==> src/rtl/muldiv_pkg.sv <==
// Shared types and constants for the HI/LO multiply/divide sequencer.
package muldiv_pkg;

    localparam int unsigned CNT_W = 6;

    localparam logic OP_DIV  = 1'b0;
    localparam logic OP_MULT = 1'b1;

    typedef enum logic [2:0] {
        StIdle,
        StMultRun,
        StDivRun,
        StWrite,
        StDivz
    } state_e;

endpackage

==> src/rtl/muldiv_cnt.sv <==
// Loadable down-counter timing the multiply/divide unit latency.
module muldiv_cnt
    import muldiv_pkg::*;
(
    input  logic             clk_i,
    input  logic             rst_ni,
    input  logic             load_i,
    input  logic [CNT_W-1:0] load_val_i,
    input  logic             dec_i,
    output logic             zero_o
);

    logic [CNT_W-1:0] cnt_q, cnt_d;

    always_comb begin
        cnt_d = cnt_q;
        if (load_i) begin
            cnt_d = load_val_i;
        end else if (dec_i) begin
            cnt_d = cnt_q - CNT_W'(1);
        end
    end

    always_ff @(posedge clk_i or negedge rst_ni) begin
        if (!rst_ni) begin
            cnt_q <= '0;
        end else begin
            cnt_q <= cnt_d;
        end
    end

    assign zero_o = (cnt_q == '0);

endmodule

==> src/rtl/muldiv_ctrl.sv <==
// Sequencer for the external multiply/divide units and the HI/LO write-back.
// All outputs come straight from flops, computed from the next state.
module muldiv_ctrl
    import muldiv_pkg::*;
#(
    parameter int unsigned MULT_CYCLES = 32,
    parameter int unsigned DIV_CYCLES  = 32
) (
    input  logic        clk_i,
    input  logic        rst_ni,
    input  logic        start_mult_i,
    input  logic        start_div_i,
    input  logic        flush_i,
    input  logic [31:0] divisor_i,
    output logic        init_mult_o,
    output logic        init_div_o,
    output logic        op_hi_o,
    output logic        op_lo_o,
    output logic        hi_write_o,
    output logic        lo_write_o,
    output logic        busy_o,
    output logic        done_o,
    output logic        div_zero_o
);

    localparam logic [CNT_W-1:0] MultLoad = CNT_W'(MULT_CYCLES - 1);
    localparam logic [CNT_W-1:0] DivLoad  = CNT_W'(DIV_CYCLES - 1);

    state_e           state_q, state_d;
    logic             op_q, op_d;
    logic             cnt_load, cnt_dec, cnt_zero;
    logic [CNT_W-1:0] cnt_val;
    logic             init_mult_q, init_mult_d, init_div_q, init_div_d;
    logic             write_q, write_d, busy_q, busy_d;
    logic             done_q, done_d, div_zero_q, div_zero_d;

    muldiv_cnt u_cnt (
        .clk_i      (clk_i),
        .rst_ni     (rst_ni),
        .load_i     (cnt_load),
        .load_val_i (cnt_val),
        .dec_i      (cnt_dec),
        .zero_o     (cnt_zero)
    );

    always_comb begin
        state_d  = state_q;
        op_d     = op_q;
        cnt_load = 1'b0;
        cnt_val  = '0;
        cnt_dec  = 1'b0;

        unique case (state_q)
            StIdle: begin
                if (start_mult_i) begin
                    state_d  = StMultRun;
                    op_d     = OP_MULT;
                    cnt_load = 1'b1;
                    cnt_val  = MultLoad;
                end else if (start_div_i) begin
                    if (divisor_i != '0) begin
                        state_d  = StDivRun;
                        op_d     = OP_DIV;
                        cnt_load = 1'b1;
                        cnt_val  = DivLoad;
                    end else begin
                        state_d = StDivz;
                    end
                end
            end
            StMultRun, StDivRun: begin
                if (cnt_zero) begin
                    state_d = StWrite;
                end else begin
                    cnt_dec = 1'b1;
                end
            end
            StWrite, StDivz: state_d = StIdle;
            default:         state_d = StIdle;
        endcase

        // Abort beats both a new start and counter expiry; the mux select is left untouched.
        if (flush_i) begin
            state_d  = StIdle;
            op_d     = op_q;
            cnt_load = 1'b0;
            cnt_dec  = 1'b0;
        end

        init_mult_d = (state_q == StIdle) && (state_d == StMultRun);
        init_div_d  = (state_q == StIdle) && (state_d == StDivRun);
        write_d     = (state_d == StWrite);
        div_zero_d  = (state_d == StDivz);
        done_d      = write_d || div_zero_d;
        busy_d      = (state_d != StIdle);
    end

    always_ff @(posedge clk_i or negedge rst_ni) begin
        if (!rst_ni) begin
            state_q     <= StIdle;
            op_q        <= OP_DIV;
            init_mult_q <= 1'b0;
            init_div_q  <= 1'b0;
            write_q     <= 1'b0;
            busy_q      <= 1'b0;
            done_q      <= 1'b0;
            div_zero_q  <= 1'b0;
        end else begin
            state_q     <= state_d;
            op_q        <= op_d;
            init_mult_q <= init_mult_d;
            init_div_q  <= init_div_d;
            write_q     <= write_d;
            busy_q      <= busy_d;
            done_q      <= done_d;
            div_zero_q  <= div_zero_d;
        end
    end

    assign init_mult_o = init_mult_q;
    assign init_div_o  = init_div_q;
    assign op_hi_o     = op_q;
    assign op_lo_o     = op_q;
    assign hi_write_o  = write_q;
    assign lo_write_o  = write_q;
    assign busy_o      = busy_q;
    assign done_o      = done_q;
    assign div_zero_o  = div_zero_q;

endmodule

==> config.mk <==
export PLATFORM = asap7
export DESIGN_NAME = muldiv_ctrl
export DESIGN_NICKNAME = d
export VERILOG_FILES = /design/src/rtl/muldiv_pkg.sv /design/src/rtl/muldiv_cnt.sv /design/src/rtl/muldiv_ctrl.sv
export SDC_FILE = /design/constraint.sdc
export NUM_CORES = 1
export LEC_CHECK = 0
export BUFFER_PORTS_ARGS = -buffer_cell BUFx2_ASAP7_75t_R
export CORE_UTILIZATION = 42
export CORNER = TC
export CTS_BUF_LIST = BUFx16f_ASAP7_75t_R
export DETAILED_ROUTE_END_ITERATION = 10
export GPL_TIMING_DRIVEN = 1
export HOLD_SLACK_MARGIN = 6.0
export PLACE_DENSITY = 0.77
export SYNTH_ARGS = -nofsm -noshare
export SYNTH_HDL_FRONTEND = slang
export SYNTH_SLANG_ARGS = --single-unit
==> constraint.sdc <==
# times in ps, capacitances in fF
create_clock -name clk_i -period 270 [get_ports clk_i]
set_clock_uncertainty 10 [all_clocks]
set_input_delay 54 -clock clk_i [delete_from_list [all_inputs] [get_ports clk_i]]
set_output_delay 54 -clock clk_i [all_outputs]
set_load 1 [all_outputs]
Yosys cells after proc, flatten, opt, wreduce, memory -nomap -nowiden
Index checks and enable logic that the tools add are counted.
{"block": "totals", "wordCells": 52, "in_bits": 37, "ff_bits": 16, "out_inout_bits": 9}
{"block": "classes", "eq_ne": 6, "n_reduce_logical": 12, "add_sub_neg": 1, "n_mux": 23, "bitwise_logic": 1}
{"op": "nonzero test 32 bit", "count": 1}
{"op": "2-to-1 mux 5 bit", "count": 4}
{"op": "2-to-1 mux 3 bit", "count": 5}
{"op": "2-to-1 mux 6 bit", "count": 2}
{"op": "2-to-1 mux 1 bit", "count": 11}
{"op": "equality test 3 x 2 -> 1 bit, second input constant", "count": 3}
{"op": "equality test 3 x 1 -> 1 bit, second input constant", "count": 2}
{"op": "logical NOT 6 bit", "count": 1}
{"op": "case mux 3 bit (2 select lines)", "count": 1}
{"op": "nonzero test 2 bit", "count": 3}
{"op": "subtractor 6 x 1 -> 6 bit, second input constant", "count": 1}
{"op": "AND reduction 4 bit", "count": 1}
{"op": "equality test 3 bit, second input constant", "count": 1}
{"op": "logical NOT 3 bit", "count": 1}
{"op": "nonzero test 3 bit", "count": 1}
{"op": "logical AND 1 bit", "count": 2}
{"op": "OR reduction 2 bit", "count": 1}
{"op": "logical OR 1 bit", "count": 1}
{"op": "inverter 1 bit", "count": 1}

Depth between registers and ports, before layout
Gate-level depths: netlist (run 1).
{"block": "logic_depth", "depth_word": 8, "mapped_depth": 6, "mapped_depth_nobuf": 5}

By module
Synthesis (run 1) repeated with hierarchy kept, for this count alone.
{"block": "hier_totals", "cells_unflattened": 96, "area_unflattened_um2": 13.880}
{"module": "muldiv_ctrl", "cells_per_inst": 62, "seq_area_each_um2": 3.791, "area_each_um2": 8.223, "instances": 1}
{"module": "muldiv_cnt", "cells_per_inst": 34, "seq_area_each_um2": 2.274, "area_each_um2": 5.657, "instances": 1}

Worst setup path after synthesis (run 1)
OpenSTA, ideal clock, no wires.
{"block": "synth_path", "kind": "input -> register", "start": "input port divisor_i[1]", "end": "register busy_q (netlist: busy_o)", "arrival_ps": 272.8, "n_path_buf": 1, "cell_stages": 6, "path_slack_ps": -21.5, "setup_time_ps": 8.7, "required_time_ps": 251.3, "cell_sequence": "OR4x1 -> OR5x1 -> OR4x2 -> AO32x1 -> BUFx6f -> OR3x1"}
{"block": "synth_between", "elab_chain_len": 7}
{"item": "start: declaration", "line": "muldiv_ctrl.sv:14", "source": "input logic [31:0] divisor_i,"}
{"item": "nonzero test 32 bit", "line": "muldiv_ctrl.sv:61", "source": "if (divisor_i != '0) begin"}
{"item": "2-to-1 mux 3 bit", "line": "muldiv_ctrl.sv:61"}
{"item": "2-to-1 mux 3 bit", "line": "muldiv_ctrl.sv:60", "source": "end else if (start_div_i) begin"}
{"item": "2-to-1 mux 3 bit", "line": "muldiv_ctrl.sv:55", "source": "if (start_mult_i) begin"}
{"item": "case mux 3 bit (2 select lines)", "line": "muldiv_ctrl.sv:53", "source": "unique case (state_q)"}
{"item": "2-to-1 mux 3 bit", "line": "muldiv_ctrl.sv:83", "source": "if (flush_i) begin"}
{"item": "via state_d[1]", "line": "muldiv_ctrl.sv:29", "source": "state_e state_q, state_d;"}
{"item": "nonzero test 3 bit", "line": "muldiv_ctrl.sv:95", "source": "busy_d = (state_d != StIdle);"}
{"item": "via busy_d", "line": "muldiv_ctrl.sv:34", "source": "logic write_q, write_d, busy_q, busy_d;"}
{"item": "end signal: assignment", "line": "muldiv_ctrl.sv:114", "source": "busy_q <= busy_d;"}
{"item": "end: declaration", "line": "muldiv_ctrl.sv:34"}
The timed path passes the listed nets, and every way through them passes these cells.
A chain may end at the register's enable or synchronous reset.

Worst setup path after layout (run 1)
{"block": "layout_path", "start": "register state_q[0]", "end": "register u_cnt.cnt_q[4]"}
{"block": "layout_between", "elab_chain_len": 5, "elab_cells_between_ends": 11, "classes_between": "eq/ne (2); mux (6); reduce/logical (3)"}
{"item": "start: declaration", "line": "muldiv_ctrl.sv:29"}
{"item": "start signal: assignment", "line": "muldiv_ctrl.sv:100", "source": "state_q <= StIdle;"}
{"item": "start signal: assignment", "line": "muldiv_ctrl.sv:109", "source": "state_q <= state_d;"}
{"item": "equality test 3 x 1 -> 1 bit or equality test 3 x 2 -> 1 bit (tied branches)", "line": "muldiv_ctrl.sv:53"}
{"item": "OR reduction 2 bit", "line": "muldiv_ctrl.sv:53"}
{"item": "2-to-1 mux 1 bit", "line": "muldiv_ctrl.sv:53"}
{"item": "2-to-1 mux 1 bit", "line": "muldiv_ctrl.sv:83"}
{"item": "nonzero test 2 bit (no source line)"}
{"item": "end signal: assignment", "line": "muldiv_cnt.sv:28", "source": "cnt_q <= cnt_d;"}
{"item": "end: declaration", "line": "muldiv_cnt.sv:13", "source": "logic [CNT_W-1:0] cnt_q, cnt_d;"}
Several ways; a longest one is shown, not always the timed one.

==> results of run 1 <==
## state kept, by name, indices dropped and copies added, names as in the netlist
signal	flops
div_zero_o	1
busy_o	1
hi_write_o	1
init_mult_o	1
init_div_o	1
done_o	1
state_q	3
u_cnt.cnt_q	6
op_hi_o	1
## report_power, final
group | leakage, nW | switching (mW) | total [mW] | internal (mW)
registers | 2.69 | 0.00203 | 0.0574 | 0.0554
clock network | 1.53 | 0.0263 | 0.103 | 0.0767
logic | 9.27 | 0.0151 | 0.0337 | 0.0186
total | 13.5 | 0.0434 | 0.194 | 0.151
## how the worst max path moves through the flow
stage	endpoint	depth (start not counted)	slack, ps
floorplan	busy_o	6	-9
global placement	u_cnt.cnt_q[5]	6	-14
detailed placement	u_cnt.cnt_q[5]	6	-16
CTS	u_cnt.cnt_q[4]	6	15
global route	u_cnt.cnt_q[4]	6	9
finish	u_cnt.cnt_q[4]	6	14
## stage by stage
stage / hold slack (ps) / area, sq um
after global placement: 53.3 / 17.0
after detailed placement: 53.7 / 17.0
after global routing: 17.5 / 18.0
after CTS: 16.7 / 18.0
final: 15.3 / 18.0
after floorplan: 22.8 / 12.4
## area by class of cell
cell class / instances / area share [%]
clock buffers: 3 / 5.35
inverters: 11 / 2.67
multi-input cells: 46 / 27.1
flip-flops and latches: 16 / 33.7
well taps: 38 / 6.16
tie cells: 16 / 3.89
repair buffers: 51 / 21.2
## per-layer routing
metal  wire length (microns)  vias to the layer above
M3                       126                       84
M1                         -                      386
M2                        69                      502
M6                         0                        0
M7                         0                        -
M5                        25                        2
M4                        33                       43
## cells in the mapped netlist
cell type	instances
AND2x2	1
AND3x1	4
AND4x1	3
AND5x1	3
AO21x1	5
AO32x1	1
AOI211x1	1
BUFx2	2
BUFx6f	1
DFFASRHQNx1	16
INVx1	11
NAND2x1	5
NAND3x1	1
NOR2x1	3
OR2x2	4
OR3x1	2
OR4x1	4
OR4x2	1
OR5x1	4
TIEHIx1	1
XNOR2x2	3
XOR2x2	1
## kinds of logic (layout without fill, tap and decap cells)
group,count (synthesis),in the layout,synth area share [%]
AND/OR/NAND/NOR,35,35,29.6
other,1,16,0.373
XOR/XNOR,4,4,5.47
buffers and inverters,14,65,6.59
AO/OA/AOI/OAI,7,7,6.22
flip-flops,16,16,51.7
## worst max-delay path, delay by kind of cell, from the launching register on
kind | cells | cell delay (ps)
buffers and inverters | 1 | 25
and+or+nand+nor | 4 | 100
DFF | 1 | 63
xor gates and xnor gates | 1 | 39
==> impl_metrics.yaml, run 1 <==
outcome:
  status: "finished, final reports clean"
global_route:
  grt_util_m3_pct: 13.1
  track_usage_pct: 6.19
  grtUsagem4_pct: 3.90
  grt_use_m2_pct: 10.6
  grt-busiest-layer: "M3"
  grt_pass1_wl_microns: 410
  grt_overflow: 0
  grt_pass1_vias: 1109
  grt_max_degree: 17
drt:
  routedWlPerCell_microns: 1.41
  drtPass1Iterations: 2
  routed_wl_microns: 256
  num_vias: 1017
  via_per_inst: 5.62
  ant_nets: 0
  drtIter0Drc: 18
  drc: 0
timing:
  tightest_slew_ps: 67.1
  finalMaxSlewViolations: 0
  rsz0062_at_grt: "false"
  setup_viol: 0
  max_freq_ghz: 3.91
  period_share_pct: 94.7
  final-hold-violation-count: 0
  slew-limit-headroom_pct: 79.0
  setup_tns_ps: 0
  fin_ws_ps: 14.3
  post-route-min-period_ps: 256
cts:
  post-cts-setup-buffers: 0
  clkTransAtPathRegs_ps: 9
  cts_tree: "built"
  ctsHtreeMaxLevel: 1
  cts_hold_buf: 0
  ctsResizeCount: 0
  clock_latency_ps: 36
  cts_root_buf: "BUFx16f"
  cts_made_buffers: 3
  cts_buffer_depth: 2
  cts_sinks: 16
final_layout:
  fin_util_pct: 67.0
  fin_nets: 182
  nFillCells: 141
  regArea_sq_um: 6.07
  final_common_cell: "BUFx2"
  diodes: 0
  multiInputGateArea_sq_um: 4.87
  final_cell_mix: "BUFx2, DFFASRHQNx1, TIEHIx1, INVx1, BUFx3"
  syn_to_final_growth_pct: 53.5
  final_cells: 181
  drive_gt1_share_pct: 46.2
placed_design:
  dp_slack_ps: -16.2
  hpwl_microns: 214
  portBuffers: 45
  place_congestion: 0.509
  placed_cells: 178
critical_path:
  critical_path.max_fanout: 6
  cp-startpoint: "state_q[0]"
  critPathLaunchType: "flip-flop"
  rrSetupSlack_ps: 14
  r2r_cells: 6
  arrival_ps: 264
  worst-setup-path-type: "flip-flop to flip-flop"
  r2r-start: "state_q[0]"
  path_cells: "XOR2x2 -> AND3x2 -> BUFx3 -> AND2x2 -> AND3x1 -> OR3x1"
  required_ps: 278
  cpPeakStageDelay_ps: 63
  cp-end-kind: "flip-flop"
  cp_slowest_cell: "DFFASRHQNx1"
  r2r_end: "u_cnt.cnt_q[4]"
power:
  leakage_nw: 13.5
  powerDensity_mw_per_mm2: 10800
  irDropWorstVdd_uv: 6540
  power_mw: 0.194
logic_synthesis:
  synth_area_leader_cell: "DFFASRHQNx1"
  ys_seq_elements: 16
  synth_area_per_cell_sq_um: 0.152
  synthesis.area_sq_um: 11.7
  synth_area_leaders: "DFFASRHQNx1, INVx1, XNOR2x2, OR5x1, AO21x1"
  ys_types: 22
  yosysWarnings: 1
  netlist.area_leader.share_pct: 51.7
  seq_area_frac_synth_pct: 51.7
  synth_cells: 77
worst_hold_path:
  hold_class: "input pin to async pin"
run:
  timing.max_cap.violations: 0
floorplan:
  die_w_microns: 7.28
  start_util_pct: 43.6
  coreArea_sq_um: 26.9
  std_cell_rows: 19
  fp.dieH_microns: 7.28
  io_pins: 46
  die_area_sq_um: 53.0
No activity file was read; power rests on OpenSTA's default activity.
==> run 2, diff against run 1 <==
--- a/config.mk
+++ b/config.mk
@@ -10,9 +10,11 @@
 export CORNER = TC
 export CTS_BUF_LIST = BUFx16f_ASAP7_75t_R
 export DETAILED_ROUTE_END_ITERATION = 10
+export GPL_ROUTABILITY_DRIVEN = 1
 export GPL_TIMING_DRIVEN = 1
 export HOLD_SLACK_MARGIN = 6.0
 export PLACE_DENSITY = 0.77
+export SETUP_SLACK_MARGIN = 40.0
 export SYNTH_ARGS = -nofsm -noshare
 export SYNTH_HDL_FRONTEND = slang
 export SYNTH_SLANG_ARGS = --single-unit
==> impl_metrics.yaml, run 2 (same netlist as run 1, synthesis figures left out) <==
cts:
  cts_tree: "built"
  cts_root_buf: "BUFx16f"
  clock_latency_ps: 35
  clkTransAtPathRegs_ps: 9
  cts_made_buffers: 3
  ctsHtreeMaxLevel: 1
  cts_buffer_depth: 2
  cts_sinks: 16
placed_design:
  placed_cell_area_sq_um: 17.0
  place_congestion: 0.490
  hpwl_microns: 219
  portBuffers: 45
  dp_slack_ps: -15.0
critical_path:
  path_cells: "BUFx6f -> OR4x1 -> OR5x1 -> OR4x2 -> BUFx3 -> NOR2x2 -> OR2x2"
  r2r-start: "state_q[0]"
  critPathLaunchType: "input pin"
  worst-setup-path-type: "input pin to flip-flop"
  critical_path.max_fanout: 4
  cp_slowest_cell: "OR4x2"
  arrival_ps: 254
  crit_buf_inv: 2
  cp-end-kind: "flip-flop"
  path_delay_family: "simple AND/OR/NAND/NOR gates"
  required_ps: 277
  rrSetupSlack_ps: 26
  cpPeakStageDelay_ps: 51
  cp-startpoint: "divisor_i[30]"
power:
  powerDensity_mw_per_mm2: 10400
  power_mw: 0.203
  irDropWorstVdd_uv: 7080
  leakage_nw: 15.9
final_layout:
  multiInputGateArea_sq_um: 5.45
  top_register: "u_cnt.cnt_q"
  drive_gt1_share_pct: 51.3
  final_cell_mix: "BUFx2, DFFASRHQNx1, TIEHIx1, BUFx3, INVx1"
  reg.largest.list: "u_cnt.cnt_q: 6 flops, state_q: 3 flops"
  final_common_cell: "BUFx2"
  diodes: 0
  fin_area_sq_um: 19.5
  regArea_sq_um: 6.07
  largest_register_ffs: 6
  nFillCells: 120
  syn_to_final_growth_pct: 66.7
  fin_nets: 188
global_route:
  grt_use_m2_pct: 12.6
  grt_overflow: 0
  track_usage_pct: 6.75
  grt_max_degree: 17
  grtUsagem4_pct: 3.49
  grt_pass1_vias: 1092
  grt_util_m3_pct: 13.6
  grt_pass1_wl_microns: 443
  grt-busiest-layer: "M3"
timing:
  final-hold-violation-count: 0
  setup_viol: 0
  slew-limit-headroom_pct: 78.7
  rsz0062_at_grt: "true"
  fin_ws_ps: 23.3
  finalMaxSlewViolations: 0
  setup_tns_ps: 0
  hold_ws_ps: 16.1
  tightest_slew_ps: 68.1
  post-route-min-period_ps: 247
  period_share_pct: 91.4
  max_freq_ghz: 4.05
floorplan:
  fp.dieH_microns: 7.28
  die_w_microns: 7.28
  coreArea_sq_um: 26.9
  start_util_pct: 43.6
  std_cell_rows: 19
  io_pins: 46
  die_area_sq_um: 53.0
drt:
  routed_wl_microns: 293
  drc: 0
  drtIter0Drc: 14
  via_per_inst: 5.49
  routedWlPerCell_microns: 1.56
  num_vias: 1032
  drtPass1Iterations: 2
  ant_nets: 0
outcome:
  status: "finished, final reports clean"
run:
  timing.max_cap.violations: 0
worst_hold_path:
  hold_class: "input pin to async pin"
[run 2: per-stage QoR]
| step | cells | util (%) |
|---|---|---|
| after detailed placement | 177 | 63.4 |
| after floorplan | 92 | - |
| after CTS | 186 | 71.2 |
| after global routing | 188 | 72.7 |
| after global placement | 177 | 63.4 |
| final | 188 | 72.7 |
[run 2: routing by layer]
layer | wire length, microns | part of all wire (%)
M3 | 140 | 48
M7 | 0 | 0
M5 | 33 | 11
M4 | 33 | 11
M6 | 0 | 0
M2 | 87 | 30
[run 2: report_power, final]
group	internal, mW	leakage, nW	switching [mW]
clock network	0.0777	1.59	0.0284
logic	0.0222	11.6	0.0173
registers	0.0553	2.69	0.00178
[run 2: path summary, 6_finish.rpt]
| path | depth (start not counted) | endpoint |
|---|---|---|
| setup / recovery | 7 | done_o |
| hold / removal | 1 | u_cnt.cnt_q[1] |
| setup reg to reg | 5 | u_cnt.cnt_q[3] |
| hold reg to reg | 1 | u_cnt.cnt_q[5] |
| max in group asynchronous | 1 | div_zero_o |
| min in group clk_i | 3 | init_div_o |
[run 2: worst register-to-register path, stage by stage (launching register included)]
cell	delay [ps]
DFFASRHQNx1	62
XOR2x2	41
AND3x4	32
AND5x2	35
XNOR2x2	35
OR2x2	23
[run 2: timing repair]
action / 4_1_cts / 5_1_grt
setup buffers: 5 / 2
gates resized for setup: 12 / 9
hold buffers: 0 / 0
cloned: 0 / 0
pin swaps: 10 / 9
setup endpoints to repair: 10 / 10
[run 2: final cells by class]
type | count | area share (%)
clock buffers | 3 | 4.93
clock inverters | 1 | 0.299
inverters | 11 | 2.46
multi-input cells | 46 | 27.9
flip-flops and latches | 16 | 31.0
well taps | 38 | 5.67
tie cells | 16 | 3.58
repair buffers | 57 | 24.1
==> run 3, diff against run 2 <==
--- a/config.mk
+++ b/config.mk
@@ -6,7 +6,7 @@
 export NUM_CORES = 1
 export LEC_CHECK = 0
 export BUFFER_PORTS_ARGS = -buffer_cell BUFx2_ASAP7_75t_R
-export CORE_UTILIZATION = 42
+export CORE_UTILIZATION = 44
 export CORNER = TC
 export CTS_BUF_LIST = BUFx16f_ASAP7_75t_R
 export DETAILED_ROUTE_END_ITERATION = 10
@@ -14,7 +14,10 @@
 export GPL_TIMING_DRIVEN = 1
 export HOLD_SLACK_MARGIN = 6.0
 export PLACE_DENSITY = 0.77
+export RECOVER_POWER = 100
 export SETUP_SLACK_MARGIN = 40.0
 export SYNTH_ARGS = -nofsm -noshare
 export SYNTH_HDL_FRONTEND = slang
+export SYNTH_HIERARCHICAL = 1
+export SYNTH_MINIMUM_KEEP_SIZE = 0
 export SYNTH_SLANG_ARGS = --single-unit
==> impl_metrics.yaml, run 3 <==
final_layout:
  largest_register_ffs: 6
  fin_area_sq_um: 21.7
  final_common_cell: "BUFx2"
  diodes: 0
  top_register: "u_cnt/cnt_q"
  drive_gt1_share_pct: 57.0
  syn_to_final_growth_pct: 56.2
  final_cell_mix: "BUFx2, BUFx3, DFFASRHQNx1, TIEHIx1, INVx1"
  reg.largest.list: "u_cnt/cnt_q: 6 flops, state_q: 3 flops"
  fin_nets: 210
logic_synthesis:
  ys.flop_type: "DFFASRHQNx1"
  synth_area_leader_cell: "DFFASRHQNx1"
  synthArstFlopShare_pct: 100
  netlist.area_leader.share_pct: 43.7
  synth_area_per_cell_sq_um: 0.145
  synthesis.area_sq_um: 13.9
  seq_area_frac_synth_pct: 43.7
  ys_types: 28
  synth_most_common_cell: "DFFASRHQNx1"
  yosysWarnings: 33
  ys_seq_elements: 16
  synthTopCellsByCount: "DFFASRHQNx1, INVx1, AND2x2"
  synth_area_leaders: "DFFASRHQNx1, AND2x2, AND3x1, INVx1, AND5x2"
  synth_cells: 96
drt:
  drc: 0
  num_vias: 1181
  via_per_inst: 5.57
  routed_wl_microns: 318
  ant_nets: 0
  routedWlPerCell_microns: 1.50
  drtIter0Drc: 24
  drtPass1Iterations: 2
global_route:
  grt_overflow: 0
  grt_max_degree: 17
  grt_pass1_wl_microns: 528
  grt_pass1_vias: 1218
  track_usage_pct: 7.06
floorplan:
  die_w_microns: 7.62
  start_util_pct: 46.2
  fp.dieH_microns: 7.62
  io_pins: 46
  die_area_sq_um: 58.0
  std_cell_rows: 20
  coreArea_sq_um: 30.0
critical_path:
  crit_buf_inv: 2
  cp-end-kind: "flip-flop"
  required_ps: 290
  crit_top_cell: "AND2x4"
  critPathLaunchType: "flip-flop"
  arrival_ps: 305
  critical_path.max_fanout: 5
  r2r_cells: 8
  cp.depth: 8
  path_cells: "AND5x2 -> AND2x4 -> INVx2 -> AND4x2 -> BUFx3 -> AND2x4 -> XNOR2x2 -> AO21x1"
  worst-setup-path-type: "flip-flop to flip-flop"
  cpPeakStageDelay_ps: 63
  path_delay_family: "simple AND/OR/NAND/NOR gates"
  cp_slowest_cell: "DFFASRHQNx1"
timing:
  max_freq_ghz: 3.50
  period_share_pct: 106
  slew-limit-headroom_pct: 78.0
  fin_ws_ps: -15.8
  final-hold-violation-count: 0
  setup_tns_ps: -97.0
  post-route-min-period_ps: 286
  tightest_slew_ps: 70.3
  finalMaxSlewViolations: 0
  rsz0062_at_grt: "true"
  setup_viol: 8
placed_design:
  hpwl_microns: 257
  portBuffers: 45
  placed_cell_area_sq_um: 19.9
  place_congestion: 0.554
run:
  timing.max_cap.violations: 0
cts:
  clkTransAtPathRegs_ps: 9
  clock_latency_ps: 35
  cts_hold_buf: 0
  cts_made_buffers: 3
  ctsHtreeMaxLevel: 1
  cts_root_buf: "BUFx16f"
  cts_sinks: 16
  cts_tree: "built"
  cts_buffer_depth: 2
power:
  irDropWorstVdd_uv: 8910
  swShare_pct: 28.9
  power_mw: 0.334
  leakage_nw: 17.3
  pwr-share-seq_pct: 27.0
  combPwrFrac_pct: 40.9
  p_clk_share_pct: 32.2
  p_switching_mw: 0.0965
  power.internal_mw: 0.238
  powerDensity_mw_per_mm2: 15400
outcome:
  violations: "negative setup slack"
  status: "complete, but fails checks"
worst_hold_path:
  hold_class: "input pin to async pin"
[run 3: cell types whose count changed after synthesis, sizes merged, moves of 2 or more]
cell | previous run | this run
AND2 | 1 | 12
AND3 | 4 | 7
AO21 | 5 | 7
INV | 11 | 14
NAND2 | 5 | 1
OA21 | 0 | 4
OR2 | 4 | 1
XNOR2 | 3 | 5
[run 3: final cells by class]
cell class	count	area (sq um)
fill	145	8.35
multi-input combinational	59	6.95
sequential	16	6.07
timing repair buffer	62	5.07
tap	40	1.17
clock buffer	3	0.962
tie	17	0.744
inverter	14	0.656
clock inverter	1	0.0583
[run 3: what timing repair did]
item / in CTS / in global routing
setup buffers: 3 / 1
pin swaps: 12 / 6
setup endpoints to repair: 12 / 14
gates resized for setup: 20 / 1
gates cloned: 0 / 0
[run 3: kinds of logic (layout without fill, tap and decap cells)]
logic type      after synthesis  after routing  share of synthesized area [%]
compound gates               14             14                           10.8
xor+xnor                      6              6                           7.14
buf+inv                      18             80                           7.04
flops                        16             16                           43.7
other cells                   3             17                          0.945
simple gates                 39             39                           30.4
[run 3: power groups by stage]
stage / Combinational [mW] / Clock [mW] / Sequential (mW)
6_report: 0.137 / 0.108 / 0.0902
5_1_grt: 0.142 / 0.109 / 0.0911
4_1_cts: 0.137 / 0.107 / 0.0904
3_5_place_dp: 0.128 / 0 / 0.0912
3_3_place_gp: 0.126 / 0 / 0.0908
2_1_floorplan: 0.0748 / 0 / 0.0991
[run 3: worst paths after layout]
check / startpoint / endpoint / slack (ps)
worst min-delay path: rst_ni / u_cnt/cnt_q[0] / 16
min in group clk_i: start_div_i / init_div_o / 33
max in group asynchronous: rst_ni / init_mult_o / 217
worst min register to register: op_hi_o / op_hi_o / 64
worst max register to register: u_cnt/cnt_q[3] / u_cnt/cnt_q[1] / -16
worst max-delay path: u_cnt/cnt_q[3] / u_cnt/cnt_q[1] / -16
[run 3: metal layers]
metal | track usage (%) | vias up | routed length [microns]
M3 | 15.2 | 93 | 155
M2 | 13.1 | 624 | 105
M4 | 4.38 | 6 | 52
M5 | 1.73 | 0 | 5
M7 | 0 | - | 0
M1 | - | 458 | -
M6 | 0 | 0 | 0
[run 3: worst register-to-register path: cells and delay by family, from the launching register on]
family / cells / stage delay (ps)
AND/OR/NAND/NOR: 4 / 119
XOR/XNOR: 1 / 34
AO/OA/AOI/OAI: 1 / 22
buffers and inverters: 2 / 32
flip-flops: 1 / 63
[run 3: metrics by stage]
step / worst slack, ps / util, % / instances / hold WS [ps]
after floorplan: -38.2 / - / 110 / 22.8
after global placement: -42.9 / 66.2 / 204 / 54.6
after detailed placement: -48.4 / 66.2 / 204 / 54.6
after CTS: -14.8 / 72.2 / 211 / 17.3
after global routing: -21.0 / 72.2 / 212 / 18.2
final: -15.8 / 72.2 / 212 / 16.3
